File: config.mk
export PLATFORM = asap7
export DESIGN_NAME = shift_reg_seq
export DESIGN_NICKNAME = d
export VERILOG_FILES = /design/src/rtl/shift_reg_seq.sv
export SDC_FILE = /design/constraint.sdc
export NUM_CORES = 1
export LEC_CHECK = 0
export CAP_MARGIN = 10
export CORE_ASPECT_RATIO = 0.75
export CORE_MARGIN = 2
export CORE_UTILIZATION = 38
export CORNER = BC
export DETAILED_ROUTE_END_ITERATION = 16
export DONT_BUFFER_PORTS = 1
export GPL_ROUTABILITY_DRIVEN = 0
export PLACE_DENSITY = 0.68
export SLEW_MARGIN = 10
export SYNTH_ARGS = -nofsm -noshare
export SYNTH_HDL_FRONTEND = slang
export SYNTH_SLANG_ARGS = --single-unit
File: constraint.sdc
# times in ps, capacitances in fF
create_clock -name clk -period 175 [get_ports clk]
set_input_delay 17.5 -clock clk [delete_from_list [all_inputs] [get_ports clk]]
set_output_delay 17.5 -clock clk [all_outputs]
set_load 5 [all_outputs]
File: src/rtl/shift_reg_seq.sv
`default_nettype none
// ============================================================================
// Module      : shift_reg_seq
// Description : Sequenced shift/rotate register; multi-step ops run one step
//               per clock with busy/done handshake.
// Revision    : 1.0 - initial release
// ============================================================================
module shift_reg_seq #(
    parameter int WIDTH = 8,
    parameter int AMT_W = 4
) (
    input  logic             clk,
    input  logic             rst,
    input  logic             start,
    input  logic [2:0]       op,
    input  logic [AMT_W-1:0] amt,
    input  logic [WIDTH-1:0] d,
    input  logic             sin,
    output logic [WIDTH-1:0] q,
    output logic             sout,
    output logic             busy,
    output logic             done
);

    localparam logic [1:0] IDLE = 2'd0;
    localparam logic [1:0] RUN  = 2'd1;
    localparam logic [1:0] DONE = 2'd2;

    localparam logic [2:0] OP_HOLD = 3'b000;
    localparam logic [2:0] OP_LOAD = 3'b001;
    localparam logic [2:0] OP_SHL  = 3'b010;
    localparam logic [2:0] OP_SHR  = 3'b011;
    localparam logic [2:0] OP_SAR  = 3'b100;
    localparam logic [2:0] OP_ROL  = 3'b101;
    localparam logic [2:0] OP_ROR  = 3'b110;
    localparam logic [2:0] OP_CLR  = 3'b111;

    localparam logic [AMT_W-1:0] c_one = {{(AMT_W-1){1'b0}}, 1'b1};

    logic [1:0]       r_state;
    logic [1:0]       w_next_state;
    logic [WIDTH-1:0] r_q;
    logic             r_sout;
    logic [2:0]       r_op;
    logic             r_sin;
    logic [AMT_W-1:0] r_cnt;

    logic             w_accept;
    logic             w_is_shift;
    logic             w_amt_nz;
    logic             w_last;
    logic [WIDTH-1:0] w_step_q;
    logic             w_step_sout;
    logic             w_busy;
    logic             w_done;

    assign w_accept   = start & (r_state == IDLE);
    assign w_is_shift = (op != OP_HOLD) && (op != OP_LOAD) && (op != OP_CLR);
    assign w_amt_nz   = |amt;
    assign w_last     = (r_cnt == c_one);

    always_ff @(posedge clk or posedge rst) begin
        if (rst) begin
            r_state <= IDLE;
        end else begin
            r_state <= w_next_state;
        end
    end

    always_comb begin
        w_next_state = r_state;
        case (r_state)
            IDLE: begin
                if (w_accept) begin
                    w_next_state = (w_is_shift && w_amt_nz) ? RUN : DONE;
                end
            end
            RUN: begin
                if (w_last) begin
                    w_next_state = DONE;
                end
            end
            DONE:    w_next_state = IDLE;
            default: w_next_state = IDLE;
        endcase
    end

    always_comb begin
        w_busy = (r_state != IDLE);
        w_done = (r_state == DONE);
    end

    // Single step of the latched operation; uses the latched fill bit, not sin
    always_comb begin
        w_step_q    = r_q;
        w_step_sout = r_sout;
        case (r_op)
            OP_SHL: begin
                w_step_q    = {r_q[WIDTH-2:0], r_sin};
                w_step_sout = r_q[WIDTH-1];
            end
            OP_SHR: begin
                w_step_q    = {r_sin, r_q[WIDTH-1:1]};
                w_step_sout = r_q[0];
            end
            OP_SAR: begin
                w_step_q    = {r_q[WIDTH-1], r_q[WIDTH-1:1]};
                w_step_sout = r_q[0];
            end
            OP_ROL: begin
                w_step_q    = {r_q[WIDTH-2:0], r_q[WIDTH-1]};
                w_step_sout = r_q[WIDTH-1];
            end
            OP_ROR: begin
                w_step_q    = {r_q[0], r_q[WIDTH-1:1]};
                w_step_sout = r_q[0];
            end
            default: begin
                w_step_q    = r_q;
                w_step_sout = r_sout;
            end
        endcase
    end

    always_ff @(posedge clk or posedge rst) begin
        if (rst) begin
            r_q    <= '0;
            r_sout <= 1'b0;
            r_op   <= OP_HOLD;
            r_sin  <= 1'b0;
            r_cnt  <= '0;
        end else if (w_accept) begin
            r_op  <= op;
            r_sin <= sin;
            r_cnt <= w_is_shift ? amt : '0;
            if (op == OP_LOAD) begin
                r_q <= d;
            end else if (op == OP_CLR) begin
                r_q    <= '0;
                r_sout <= 1'b0;
            end
        end else if (r_state == RUN) begin
            r_q    <= w_step_q;
            r_sout <= w_step_sout;
            r_cnt  <= r_cnt - c_one;
        end
    end

    assign q    = r_q;
    assign sout = r_sout;
    assign busy = w_busy;
    assign done = w_done;

endmodule
`default_nettype wire
Word level (Yosys, flattened, before mapping)
Index checks and enable logic that the tools add are counted.

Register bits after elaboration: 19. Latch bits: 0. Memory bits (writable): 0. Memory bits (read-only): 0. Output and inout bits: 11. Word-level logic and storage cells: 61. Memories: 0.

Add/sub/neg operators: 1. Multiply operators: 0. Div/mod/pow operators: 0. Magnitude comparators: 0. Equal/unequal tests: 18. Shift-type cells: 0. Multiplexer cells: 17. Bitwise gates (word level): 1. Reductions and logical operators: 17.

Operators by type and width (number): case mux 8 bit (5 select lines) (1); 2-to-1 mux 8 bit (4); equality test 3 bit, second input constant (4); 2-to-1 mux 4 bit (3); inequality test 2 bit, second input constant (4); AND reduction 4 bit (2); equality test 3 x 2 -> 1 bit, second input constant (2); 2-to-1 mux 2 bit (3); inequality test 3 x 1 -> 1 bit, second input constant (2); nonzero test 3 bit (2); nonzero test 6 bit (1); nonzero test 5 bit (1); equality test 4 x 1 -> 1 bit, second input constant (1); 2-to-1 mux 1 bit (4); case mux 2 bit (2 select lines) (1); nonzero test 2 bit (2); OR reduction 4 bit (1); subtractor 4 x 1 -> 4 bit, second input constant (1); equality test 3 x 1 -> 1 bit, second input constant (1); logical AND 1 bit (3); inequality test 3 bit, second input constant (1); AND reduction 3 bit (1); OR reduction 3 bit (1); equality test 2 x 1 -> 1 bit, second input constant (1); 7 further kinds (7).

Depth between registers and ports, before layout
Gate-level depths: netlist of the first run.

Depth after elaboration: 7. Gate-level depth with buffers: 7.

Worst setup path before layout of the first run
Ideal clock, no wire load.

Kind: register to register. From: register r_op[2]. To: register r_q[6] (netlist: q[6]). Arrival: 164.8 ps. Data required time: 160.3 ps. Setup slack: -4.4 ps. Cell stages (with the launch flop): 8. Buffers on the path: 2. Period minus slack after synthesis: 179.4 ps. Path through: DFFASRHQNx1 BUFx6f AND2x2 OA21x2 OR3x2 BUFx6f NAND2x1 OA21x2.

Word-level cells in the longest chain between the ends: 4. Elaborated cells on any way between the ends: 10. Those cells by class: 5 x eq/ne; 3 x mux; 2 x reduce/logical.

RTL lines: start: declaration (line 44) `logic [2:0] r_op;`; start signal: assignment (line 133) `r_op <= op;`; equality test 3 bit or equality test 3 x 2 -> 1 bit (tied branches) (line 97) `case (r_op)`; case mux 8 bit (5 select lines) (line 97); 2-to-1 mux 8 bit (line 142) `end else if (r_state == RUN) begin`; 2-to-1 mux 8 bit (line 132) `end else if (w_accept) begin`; end signal: assignment (line 143) `r_q <= w_step_q;`; end: declaration (line 42) `logic [WIDTH-1:0] r_q;`.

Several ways; a longest one is shown, not always the timed one. The select of a mux whose other input is x is not followed. A chain may end at the register's enable or synchronous reset.

Worst setup path after layout of the first run
From: register r_op[0]. To: register r_sout (netlist: sout).

Word-level cells in the longest chain between the ends: 5. Elaborated cells on any way between the ends: 12. Those cells by class: 5 x eq/ne; 3 x mux; 4 x reduce/logical.

RTL lines: equality test 3 bit or equality test 3 x 2 -> 1 bit (tied branches) (line 97); OR reduction 3 bit (no source line) or OR reduction 2 bit (tied branches); case mux 1 bit (2 select lines) (line 97); 2-to-1 mux 1 bit (line 142); 2-to-1 mux 1 bit (line 132); end signal: assignment (line 144) `r_sout <= w_step_sout;`; end: declaration (line 43) `logic r_sout;`.

Several ways; a longest one is shown, not always the timed one. The select of a mux whose other input is x is not followed.

==> results of run 1 <==
-- kinds of logic after synthesis --
kind of cell	after synthesis	synth area share, %
buf+inv	31	9.06
compound gates	48	26.5
other cells	1	0.207
simple gates	62	28.6
flops	19	34.2
xor+xnor	2	1.52
-- what timing repair did --
item	in CTS	in global routing
resized for setup	11	4
setup buffers	4	5
endpoints found under the hold margin	33	0
pin swaps	5	4
cloned	1	0
endpoints found under the setup margin	12	11
hold buffers	20	0
-- metrics by stage --
| step | cells | hold slack (ps) | area [um2] |
|---|---|---|---|
| after floorplan | 181 | 22.2 | 22.0 |
| after global placement | 242 | 22.3 | 24.7 |
| after detailed placement | 242 | 22.6 | 24.7 |
| after CTS | 271 | 3.25 | 27.5 |
| after global routing | 276 | 2.66 | 28.1 |
| final | 276 | 3.28 | 28.1 |
-- tightest hold or removal path, cell delays in order --
cell and delay (ps):
NAND2x1 6, AND4x1 22, NOR2x1 7
-- final cells by class --
class | instances | share of cell area (%)
Inverter | 22 | 3.58
Sequential cell | 19 | 25.6
Timing Repair Buffer | 53 | 16.9
Tap cell | 46 | 4.77
Tie cell | 19 | 2.95
Clock buffer | 4 | 1.61
Multi-Input combinational cell | 113 | 44.6
-- registers in the layout (all words and copies together), names as in the netlist --
signal,flops
r_sin,1
r_state,2
r_op,3
r_cnt,4
q,8
sout,1
-- layer usage --
metal / wire length (um) / share of wire, %
M3: 234 / 46
M2: 191 / 37
M4: 50 / 9.8
M6: 0 / 0
M5: 33 / 6.5
M7: 0 / 0
-- synthesized netlist by cell type (all sizes together) --
master / number / area, um2
OR5: 1 / 0.117
OA21: 17 / 1.74
NOR3: 2 / 0.452
NOR2: 9 / 0.787
AO21: 7 / 0.612
AND3: 14 / 1.22
AO221: 2 / 0.292
OAI21: 3 / 0.350
XOR2: 1 / 0.160
NAND2: 15 / 1.31
AO32: 6 / 0.700
AOI22: 2 / 0.292
AND4: 4 / 0.408
INV: 22 / 0.962
NAND3: 1 / 0.292
AOI21: 5 / 0.583
BUF: 9 / 0.948
OR2: 3 / 0.262
OR3: 3 / 0.277
XNOR2: 1 / 0.160
AOI211: 5 / 0.875
DFFASRHQN: 19 / 7.20
TIEHI: 1 / 0.0437
OR4: 1 / 0.102
OAI22: 1 / 0.146
AND2: 9 / 0.787
-- worst max-delay path by stage --
stage                  from    to  depth (start not counted)
global route        r_op[0]  sout                          7
CTS                 r_op[0]  sout                          7
finish              r_op[0]  sout                          7
global placement    r_op[0]  sout                          7
detailed placement  r_op[0]  sout                          7
floorplan           r_op[2]  q[6]                          7
-- layout by cell type (no fill, tap or decap), types with 2 or more instances in the layout --
cell type,synthesis,routed
AND4x1,4,4
NOR2x1,9,7
AND3x1,14,11
AOI211x1,5,5
TIEHIx1,1,19
AND2x2,9,6
BUFx3,2,26
AND2x4,0,3
AOI22x1,2,2
DFFASRHQNx1,19,19
AO32x1,6,6
OR3x1,2,2
AO21x1,7,7
INVx1,22,20
AO221x1,2,2
OR2x2,3,3
BUFx6f,3,7
NAND2x1,15,12
OAI21x1,3,3
OA21x2,17,17
NOR2x2,0,2
OR3x2,1,2
AND3x2,0,3
BUFx2,3,23
AOI21x1,5,5
NAND2x2,0,3
-- power by group --
group	switching, mW	leakage (nW)	internal (mW)
Combinational	0.593	13.1	0.600
Clock	0.0547	0.359	0.0619
Sequential	0.0968	2.27	0.291
Total	0.745	15.7	0.953
==> results.json, run 1 <==
{
  "first_global_vias": 1569,
  "cts.sinks": 19,
  "worst_path_largest_cell_delay_ps": 47,
  "critPathRequiredTime_ps": 197,
  "cts_inserted_buffers": 3,
  "drt_wl_total_um": 510,
  "crit_fanout": 8,
  "final-seq-area_um2": 7.20,
  "finalMaxSlewViolations": 0,
  "status": "finished with violations",
  "worstSkewPairLatency_ps": 35,
  "synthCells": 163,
  "die_h_um": 10.5,
  "critPathTopFamily": "simple AND/OR/NAND/NOR gates",
  "syn-cell-area_um2": 21.1,
  "critPathArrivalTime_ps": 199,
  "crit_buf_inv": 2,
  "avgSynthCellArea_um2": 0.129,
  "num_vias": 1775,
  "maxCapViolCount": 0,
  "area_delta_synth_final_pct": 33.4,
  "overflow": 0,
  "finalClockSkew_ps": 3.00,
  "critical_path.startpoint_type": "flip-flop",
  "grt_setup_unrepaired": "yes",
  "grtUsagem2_pct": 10.2,
  "violations": "negative setup slack",
  "multi_input_area_um2": 12.5,
  "peakVddDrop_mv": 18.0,
  "drt-initial-drc-count": 27,
  "fin_crit_ps": 178,
  "hold_class": "in -> reg",
  "cts.clk_slew.worst_paths_ps": 26,
  "m4_usage_pct": 1.86,
  "pre_cts_ws_ps": -9.14,
  "cts_tree": "built",
  "power.total_mw": 1.70,
  "fillCellCount": 296,
  "path_class": "reg -> reg",
  "final_util_pct": 53.1,
  "initial_utilization_pct": 39.8,
  "holdPathEnd": "q[7]",
  "vias_per_cell": 6.43,
  "fp.dieArea_um2": 132,
  "min_from": "d[7]",
  "hold_viol": 0,
  "dp_hpwl_um": 364,
  "reg2reg_slack_ps": -3,
  "root_buffer": "BUFx2",
  "ant_nets": 0,
  "r2r-end": "sout",
  "core_um2": 53.0,
  "ctsHtreeMaxLevel": 1,
  "layout.nets": 250,
  "reg2reg_from": "r_op[0]",
  "grt_pass1_wl_um": 797,
  "grt_max_degree": 20,
  "ys_types": 31,
  "power_leakage_nw": 15.7,
  "synth-seq-area-share_pct": 34.2,
  "io_pins": 30,
  "synth-warning-count": 1,
  "grt.m3_usage_pct": 8.54,
  "max_freq_mhz": 5630,
  "whs_path_depth": 3,
  "grt.busiest_layer": "M2",
  "rows": 23,
  "drt_first_pass_iters": 5,
  "reg2regPathDepth": 7,
  "drive_gt1_share_pct": 44.3,
  "finalCritPeriodShare_pct": 102,
  "crit_path_end_kind": "flip-flop",
  "drc": 0,
  "synth_seq_cells": 19,
  "grtUsageTotal_pct": 4.57,
  "finalWorstSetupSlack_ps": -2.77,
  "crit_chain": "BUFx3 > BUFx6f > NOR2x2 > AND2x4 > OA21x2 > OR5x1 > OAI22x1",
  "avgRoutedWirePerCell_um": 1.85,
  "clk_path_buf_depth": 2,
  "cpMaxStageDelayCell": "DFFASRHQNx1",
  "slew_headroom_pct": 61.9,
  "powerDensity_nw_per_um2": 60400,
  "setup-tns-final_ps": -6.37,
  "portBuffers": 0,
  "worstMarginPinSlew_ps": 122,
  "dieWidth_um": 12.6,
  "finalSetupViolations": 5,
  "diodes": 0
}
No activity file was read; power rests on OpenSTA's default activity.
==> run 2: changes to the inputs <==
--- a/config.mk
+++ b/config.mk
@@ -6,7 +6,6 @@
 export NUM_CORES = 1
 export LEC_CHECK = 0
 export CAP_MARGIN = 10
-export CORE_ASPECT_RATIO = 0.75
 export CORE_MARGIN = 2
 export CORE_UTILIZATION = 38
 export CORNER = BC
==> run 2 against run 1 <==
The run still ends with negative setup slack unresolved. Design area increased by 0.21%. Routed wire length decreased by 0.59%. Die area decreased by 0.47%. Combinational power about the same. Via count increased by 2.3%. Sequential power about the same. Critical path depth unchanged. Critical endpoint is now q[0].
==> results.json, run 2 (synthesis results as in run 1) <==
{
  "finalClockSkew_ps": 2.98,
  "grt_max_degree": 20,
  "slew_headroom_pct": 60.9,
  "worstMarginPinSlew_ps": 125,
  "fp.dieArea_um2": 131,
  "reg2reg_slack_ps": -13,
  "initial_utilization_pct": 40.9,
  "p_comb_share_pct": 71.3,
  "layout_commonest_cell": "BUFx3",
  "cp.depth": 7,
  "core_um2": 51.6,
  "ctsHtreeMaxLevel": 1,
  "drt_first_pass_iters": 3,
  "finalMaxSlewViolations": 0,
  "dieWidth_um": 11.4,
  "hold_class": "in -> reg",
  "overflow": 0,
  "drt-initial-drc-count": 54,
  "cts_tree": "built",
  "crit_path_end_kind": "flip-flop",
  "r2r-end": "q[0]",
  "grt_setup_unrepaired": "yes",
  "setup-tns-final_ps": -77.0,
  "grt_pass1_wl_um": 801,
  "drc": 0,
  "num_vias": 1816,
  "path_class": "reg -> reg",
  "p_switching_mw": 0.739,
  "critPathRequiredTime_ps": 198,
  "critPathArrivalTime_ps": 212,
  "power.internal_mw": 0.914,
  "cts.sinks": 19,
  "area_delta_synth_final_pct": 33.7,
  "dp_hpwl_um": 366,
  "finalWorstSetupSlack_ps": -13.4,
  "whs_path_depth": 3,
  "whs_ps": 2.08,
  "root_buffer": "BUFx2",
  "layout.nets": 252,
  "power_leakage_nw": 15.7,
  "holdPathEnd": "q[7]",
  "io_pins": 30,
  "maxCapViolCount": 0,
  "violations": "negative setup slack",
  "max_freq_mhz": 5310,
  "first_global_vias": 1638,
  "fin_crit_ps": 188,
  "rows": 26,
  "clk_path_buf_depth": 2,
  "crit_buf_inv": 2,
  "cts.clk_slew.worst_paths_ps": 28,
  "switching_share_pct": 44.7,
  "avgRoutedWirePerCell_um": 1.79,
  "place_inst": 250,
  "cpMaxStageDelayCell": "DFFASRHQNx1",
  "reg2reg_from": "r_op[1]",
  "min_from": "d[7]",
  "critPathTopFamily": "flip-flops",
  "crit_fanout": 4,
  "finalSetupViolations": 8,
  "cts_inserted_buffers": 3,
  "status": "finished with violations",
  "fin_area_um2": 28.2,
  "crit_chain": "BUFx3 > NOR2x2 > BUFx6f > XNOR2x2 > AOI211x1 > AO221x1 > AND2x2",
  "diodes": 0,
  "grtUsageTotal_pct": 4.61,
  "drt_wl_total_um": 507,
  "hold_viol": 0,
  "vias_per_cell": 6.39,
  "reg2regPathDepth": 7,
  "die_h_um": 11.4,
  "mostFrequentLayoutCells": "BUFx3 (26), BUFx2 (23), INVx1 (20)",
  "critical_path.startpoint_type": "flip-flop",
  "drive_gt1_share_pct": 43.5,
  "seqPwrFrac_pct": 23.5,
  "worstSkewPairLatency_ps": 36,
  "worst_path_largest_cell_delay_ps": 59,
  "layout.cells.non_filler": 284,
  "ant_nets": 0,
  "powerDensity_nw_per_um2": 58700,
  "largest_reg_flops": 8,
  "peakVddDrop_mv": 10.4,
  "clockPowerShare_pct": 5.2,
  "portBuffers": 0,
  "finalCritPeriodShare_pct": 108,
  "power.total_mw": 1.65,
  "dpl-instance-area_um2": 25.1
}
run 2: cell types whose count changed in the layout (fill, tap and decap cells not counted), sizes merged:
cell	before	now
BUF	57	58
INV	22	23
run 2: power by group through the flow:
stage	logic, mW	registers (mW)	clock network [mW]
global placement	1.04	0.405	0
CTS	1.12	0.397	0.0882
finish	1.18	0.389	0.0862
detailed placement	1.05	0.405	0
global route	1.23	0.394	0.0938
floorplan	0.900	0.366	0
run 2: timing repair:
item	CTS	global route
hold buffers	20	0
pin swaps	4	7
setup buffers	4	5
endpoints found under the setup margin	9	13
gates cloned	1	0
endpoints found under the hold margin	36	0
gates resized for setup	3	6
run 2: worst min-delay path, stage by stage:
cell,delay (ps)
NAND2x1,6
AND4x1,21
NOR2x1,7
run 2: cell type report:
class | instances | area, um2
Timing Repair Buffer | 55 | 5.04
Multi-Input combinational cell | 113 | 12.3
Inverter | 22 | 0.991
Fill cell | 262 | 23.4
Clock buffer | 3 | 0.219
Tie cell | 19 | 0.831
Sequential cell | 19 | 7.20
Clock inverter | 1 | 0.0875
Tap cell | 52 | 1.52
run 2: how the worst max path moves through the flow:
stage | start | endpoint | slack, ps
after floorplan | r_op[2] | q[6] | -3
after global placement | r_op[2] | q[2] | -9
after detailed placement | r_op[1] | q[0] | -9
after CTS | r_op[1] | q[2] | -12
after global routing | r_op[1] | q[0] | -19
final | r_op[1] | q[0] | -13
run 2: routing by layer:
layer,vias to the layer above,global-route usage (%),wire length (um)
M7,-,0,0
M2,1011,9.98,193
M4,22,1.55,45
M6,0,0,0
M3,103,9.03,237
M5,0,1.84,31
M1,680,-,-
run 2: stage by stage:
step / util [%] / worst slack, ps
floorplan: - / -2.56
global placement: 48.8 / -8.80
detailed placement: 48.8 / -8.92
CTS: 53.4 / -11.6
global route: 54.7 / -18.7
finish: 54.7 / -13.4
==> run 3: changes to the inputs <==
--- a/config.mk
+++ b/config.mk
@@ -5,6 +5,7 @@
 export SDC_FILE = /design/constraint.sdc
 export NUM_CORES = 1
 export LEC_CHECK = 0
+export ABC_AREA = 1
 export CAP_MARGIN = 10
 export CORE_MARGIN = 2
 export CORE_UTILIZATION = 38
==> run 3 against run 2 <==
The run now ends clean. Non-clock buffer count shrank 4. Maximum frequency grew 8.6%. Total power shrank 0.25%. Sequential share of layout area shrank 0.67 points. Core utilization shrank 2.5 points. Register-to-register slack gained 15 ps. Sequential power shrank 12%. Critical endpoint is now q[5].
==> results.json, run 3 <==
{
  "status": "finished, final reports clean",
  "fillCellCount": 302,
  "worstMarginPinSlew_ps": 122,
  "synthCells": 180,
  "ant_nets": 0,
  "critPathRequiredTime_ps": 199,
  "powerDensity_nw_per_um2": 57000,
  "multi_input_area_um2": 13.4,
  "reg2regPathDepth": 7,
  "grt_max_degree": 20,
  "fp.dieArea_um2": 137,
  "synthFlopType": "DFFASRHQNx1",
  "worst_path_largest_cell_delay_ps": 58,
  "worstSkewPairLatency_ps": 34,
  "finalClockSkew_ps": 2.53,
  "critPathArrivalTime_ps": 197,
  "whs_path_depth": 3,
  "cts.sinks": 19,
  "synth_commonest_cells": "OAI21x1 (25), NAND2x1 (24), NOR2x1 (21)",
  "layout.nets": 264,
  "ys_types": 23,
  "reg2reg_slack_ps": 1,
  "rows": 27,
  "dieWidth_um": 11.7,
  "avgSynthCellArea_um2": 0.125,
  "cts_tree": "built",
  "crit_path_end_kind": "flip-flop",
  "drive_gt1_share_pct": 31.6,
  "synthArstFlopShare_pct": 100,
  "crit_chain": "BUFx3 > INVx4 > OAI21x1 > AOI21x1 > OAI22x1 > BUFx3 > OAI21x1",
  "finalCritPeriodShare_pct": 99.2,
  "maxCapViolCount": 0,
  "largest_reg_flops": 8,
  "crit_buf_inv": 3,
  "holdPathEnd": "r_state[1]",
  "synth_seq_cells": 19,
  "root_buffer": "BUFx2",
  "crit_start": "r_state[0]",
  "place_inst": 263,
  "grtUsageTotal_pct": 4.31,
  "cpMaxStageDelayCell": "DFFASRHQNx1",
  "portBuffers": 0,
  "diodes": 0,
  "critPathTopFamily": "flip-flops",
  "grt_setup_unrepaired": "yes",
  "yosys-top-cells-area": "DFFASRHQNx1 (32%), OAI21x1 (13%), AOI21x1 (9.3%), NAND2x1 (9.3%), NOR2x1 (8.2%)",
  "syn-cell-area_um2": 22.5,
  "grt_pass1_wl_um": 779,
  "path_class": "reg -> reg",
  "synth-warning-count": 1,
  "peakVddDrop_mv": 12.0,
  "min_from": "amt[0]",
  "crit_fanout": 3,
  "drt_wl_total_um": 467,
  "io_pins": 30,
  "dp_hpwl_um": 363,
  "layout.cells.non_filler": 298,
  "finalMaxSlewViolations": 0,
  "slew_headroom_pct": 61.8,
  "synth_area_leader_cell": "DFFASRHQNx1",
  "fin_crit_ps": 174,
  "reg2reg_from": "r_state[0]",
  "ctsHtreeMaxLevel": 1,
  "r2r-end": "q[5]",
  "synth.most_common_cell": "OAI21x1",
  "power_leakage_nw": 15.3,
  "num_vias": 1735,
  "core_um2": 55.5,
  "initial_utilization_pct": 40.5,
  "hold_viol": 0,
  "critical_path.startpoint_type": "flip-flop",
  "cts.clk_slew.worst_paths_ps": 26,
  "dpl-instance-area_um2": 25.9,
  "die_h_um": 11.7,
  "cts_inserted_buffers": 3,
  "final-seq-area_um2": 7.20,
  "first_global_vias": 1693,
  "hold_class": "in -> reg",
  "yosysTopAreaCellShare_pct": 32.1,
  "drt-initial-drc-count": 36,
  "mostFrequentLayoutCells": "OAI21x1 (25), BUFx3 (25), BUFx2 (24)",
  "whs_ps": 1.81,
  "overflow": 0,
  "clk_path_buf_depth": 2,
  "fin_area_um2": 28.9,
  "area_delta_synth_final_pct": 28.8,
  "avgRoutedWirePerCell_um": 1.57,
  "synth-seq-area-share_pct": 32.1,
  "drc": 0,
  "vias_per_cell": 5.82,
  "drt_first_pass_iters": 4,
  "finalSetupViolations": 0,
  "max_freq_mhz": 5760
}
==> run 3: worst max-delay path by stage <==
| stage | end | slack [ps] | cells past startpoint |
|---|---|---|---|
| final | q[5] | 1 | 7 |
| after detailed placement | q[1] | -0.6 | 8 |
| after global placement | q[0] | 1 | 7 |
| after CTS | sout | 0.6 | 8 |
| after global routing | sout | -4 | 8 |
| after floorplan | q[0] | -9 | 5 |
==> run 3: cell type report <==
type,instances,area share (%)
clock buffers,4,1.56
inverters,22,3.58
multi-input cells,129,46.3
flip-flops and latches,19,24.9
well taps,54,5.44
tie cells,19,2.87
repair buffers,51,15.4
==> run 3: cell families (layout without fill, tap and decap cells) <==
group	Yosys count	in the layout	share of synthesized area (%)
AOI/OAI and AO/OA	57	57	28.7
buffers and inverters	31	77	8.63
DFF	19	19	32.1
other	1	19	0.195
and+or+nand+nor	72	72	30.4
==> run 3: worst min-delay path: stages <==
cell     delay [ps]
OR4x1             9
NAND2x1           7
OA21x2           17
==> run 3: metal layers <==
layer / track usage [%] / routed length (um)
M5: 1.02 / 11
M6: 0 / 0
M7: 0 / 0
M3: 8.90 / 226
M4: 1.96 / 54
M2: 9.01 / 174
==> run 3: report_power, final <==
| group | switching, mW | total (mW) | leakage, nW | internal [mW] |
|---|---|---|---|---|
| Clock | 0.0545 | 0.116 | 0.359 | 0.0620 |
| Sequential | 0.0838 | 0.343 | 2.12 | 0.259 |
| Combinational | 0.694 | 1.19 | 12.8 | 0.496 |
| Total | 0.832 | 1.65 | 15.3 | 0.817 |
==> run 3: metrics by stage <==
step / worst slack, ps / total power [mW] / TNS [ps] / util (%)
5_1_grt: -4.47 / 1.72 / -24.0 / 52.1
4_1_cts: 0.603 / 1.63 / 0 / 51.6
3_5_place_dp: -0.641 / 1.42 / -0.796 / 46.7
2_1_floorplan: -8.60 / 1.27 / -64.6 / -
3_3_place_gp: 0.999 / 1.42 / 0 / 46.7
6_report: 1.48 / 1.65 / 0 / 52.1
==> run 3: timing repair <==
action                                 CTS  global route
endpoints found under the hold margin   36             0
gates cloned                             0             0
gates resized for setup                  2             3
setup buffers                            8             2
hold buffers                            21             0
pin swaps                                3             3
setup endpoints to repair                8             8
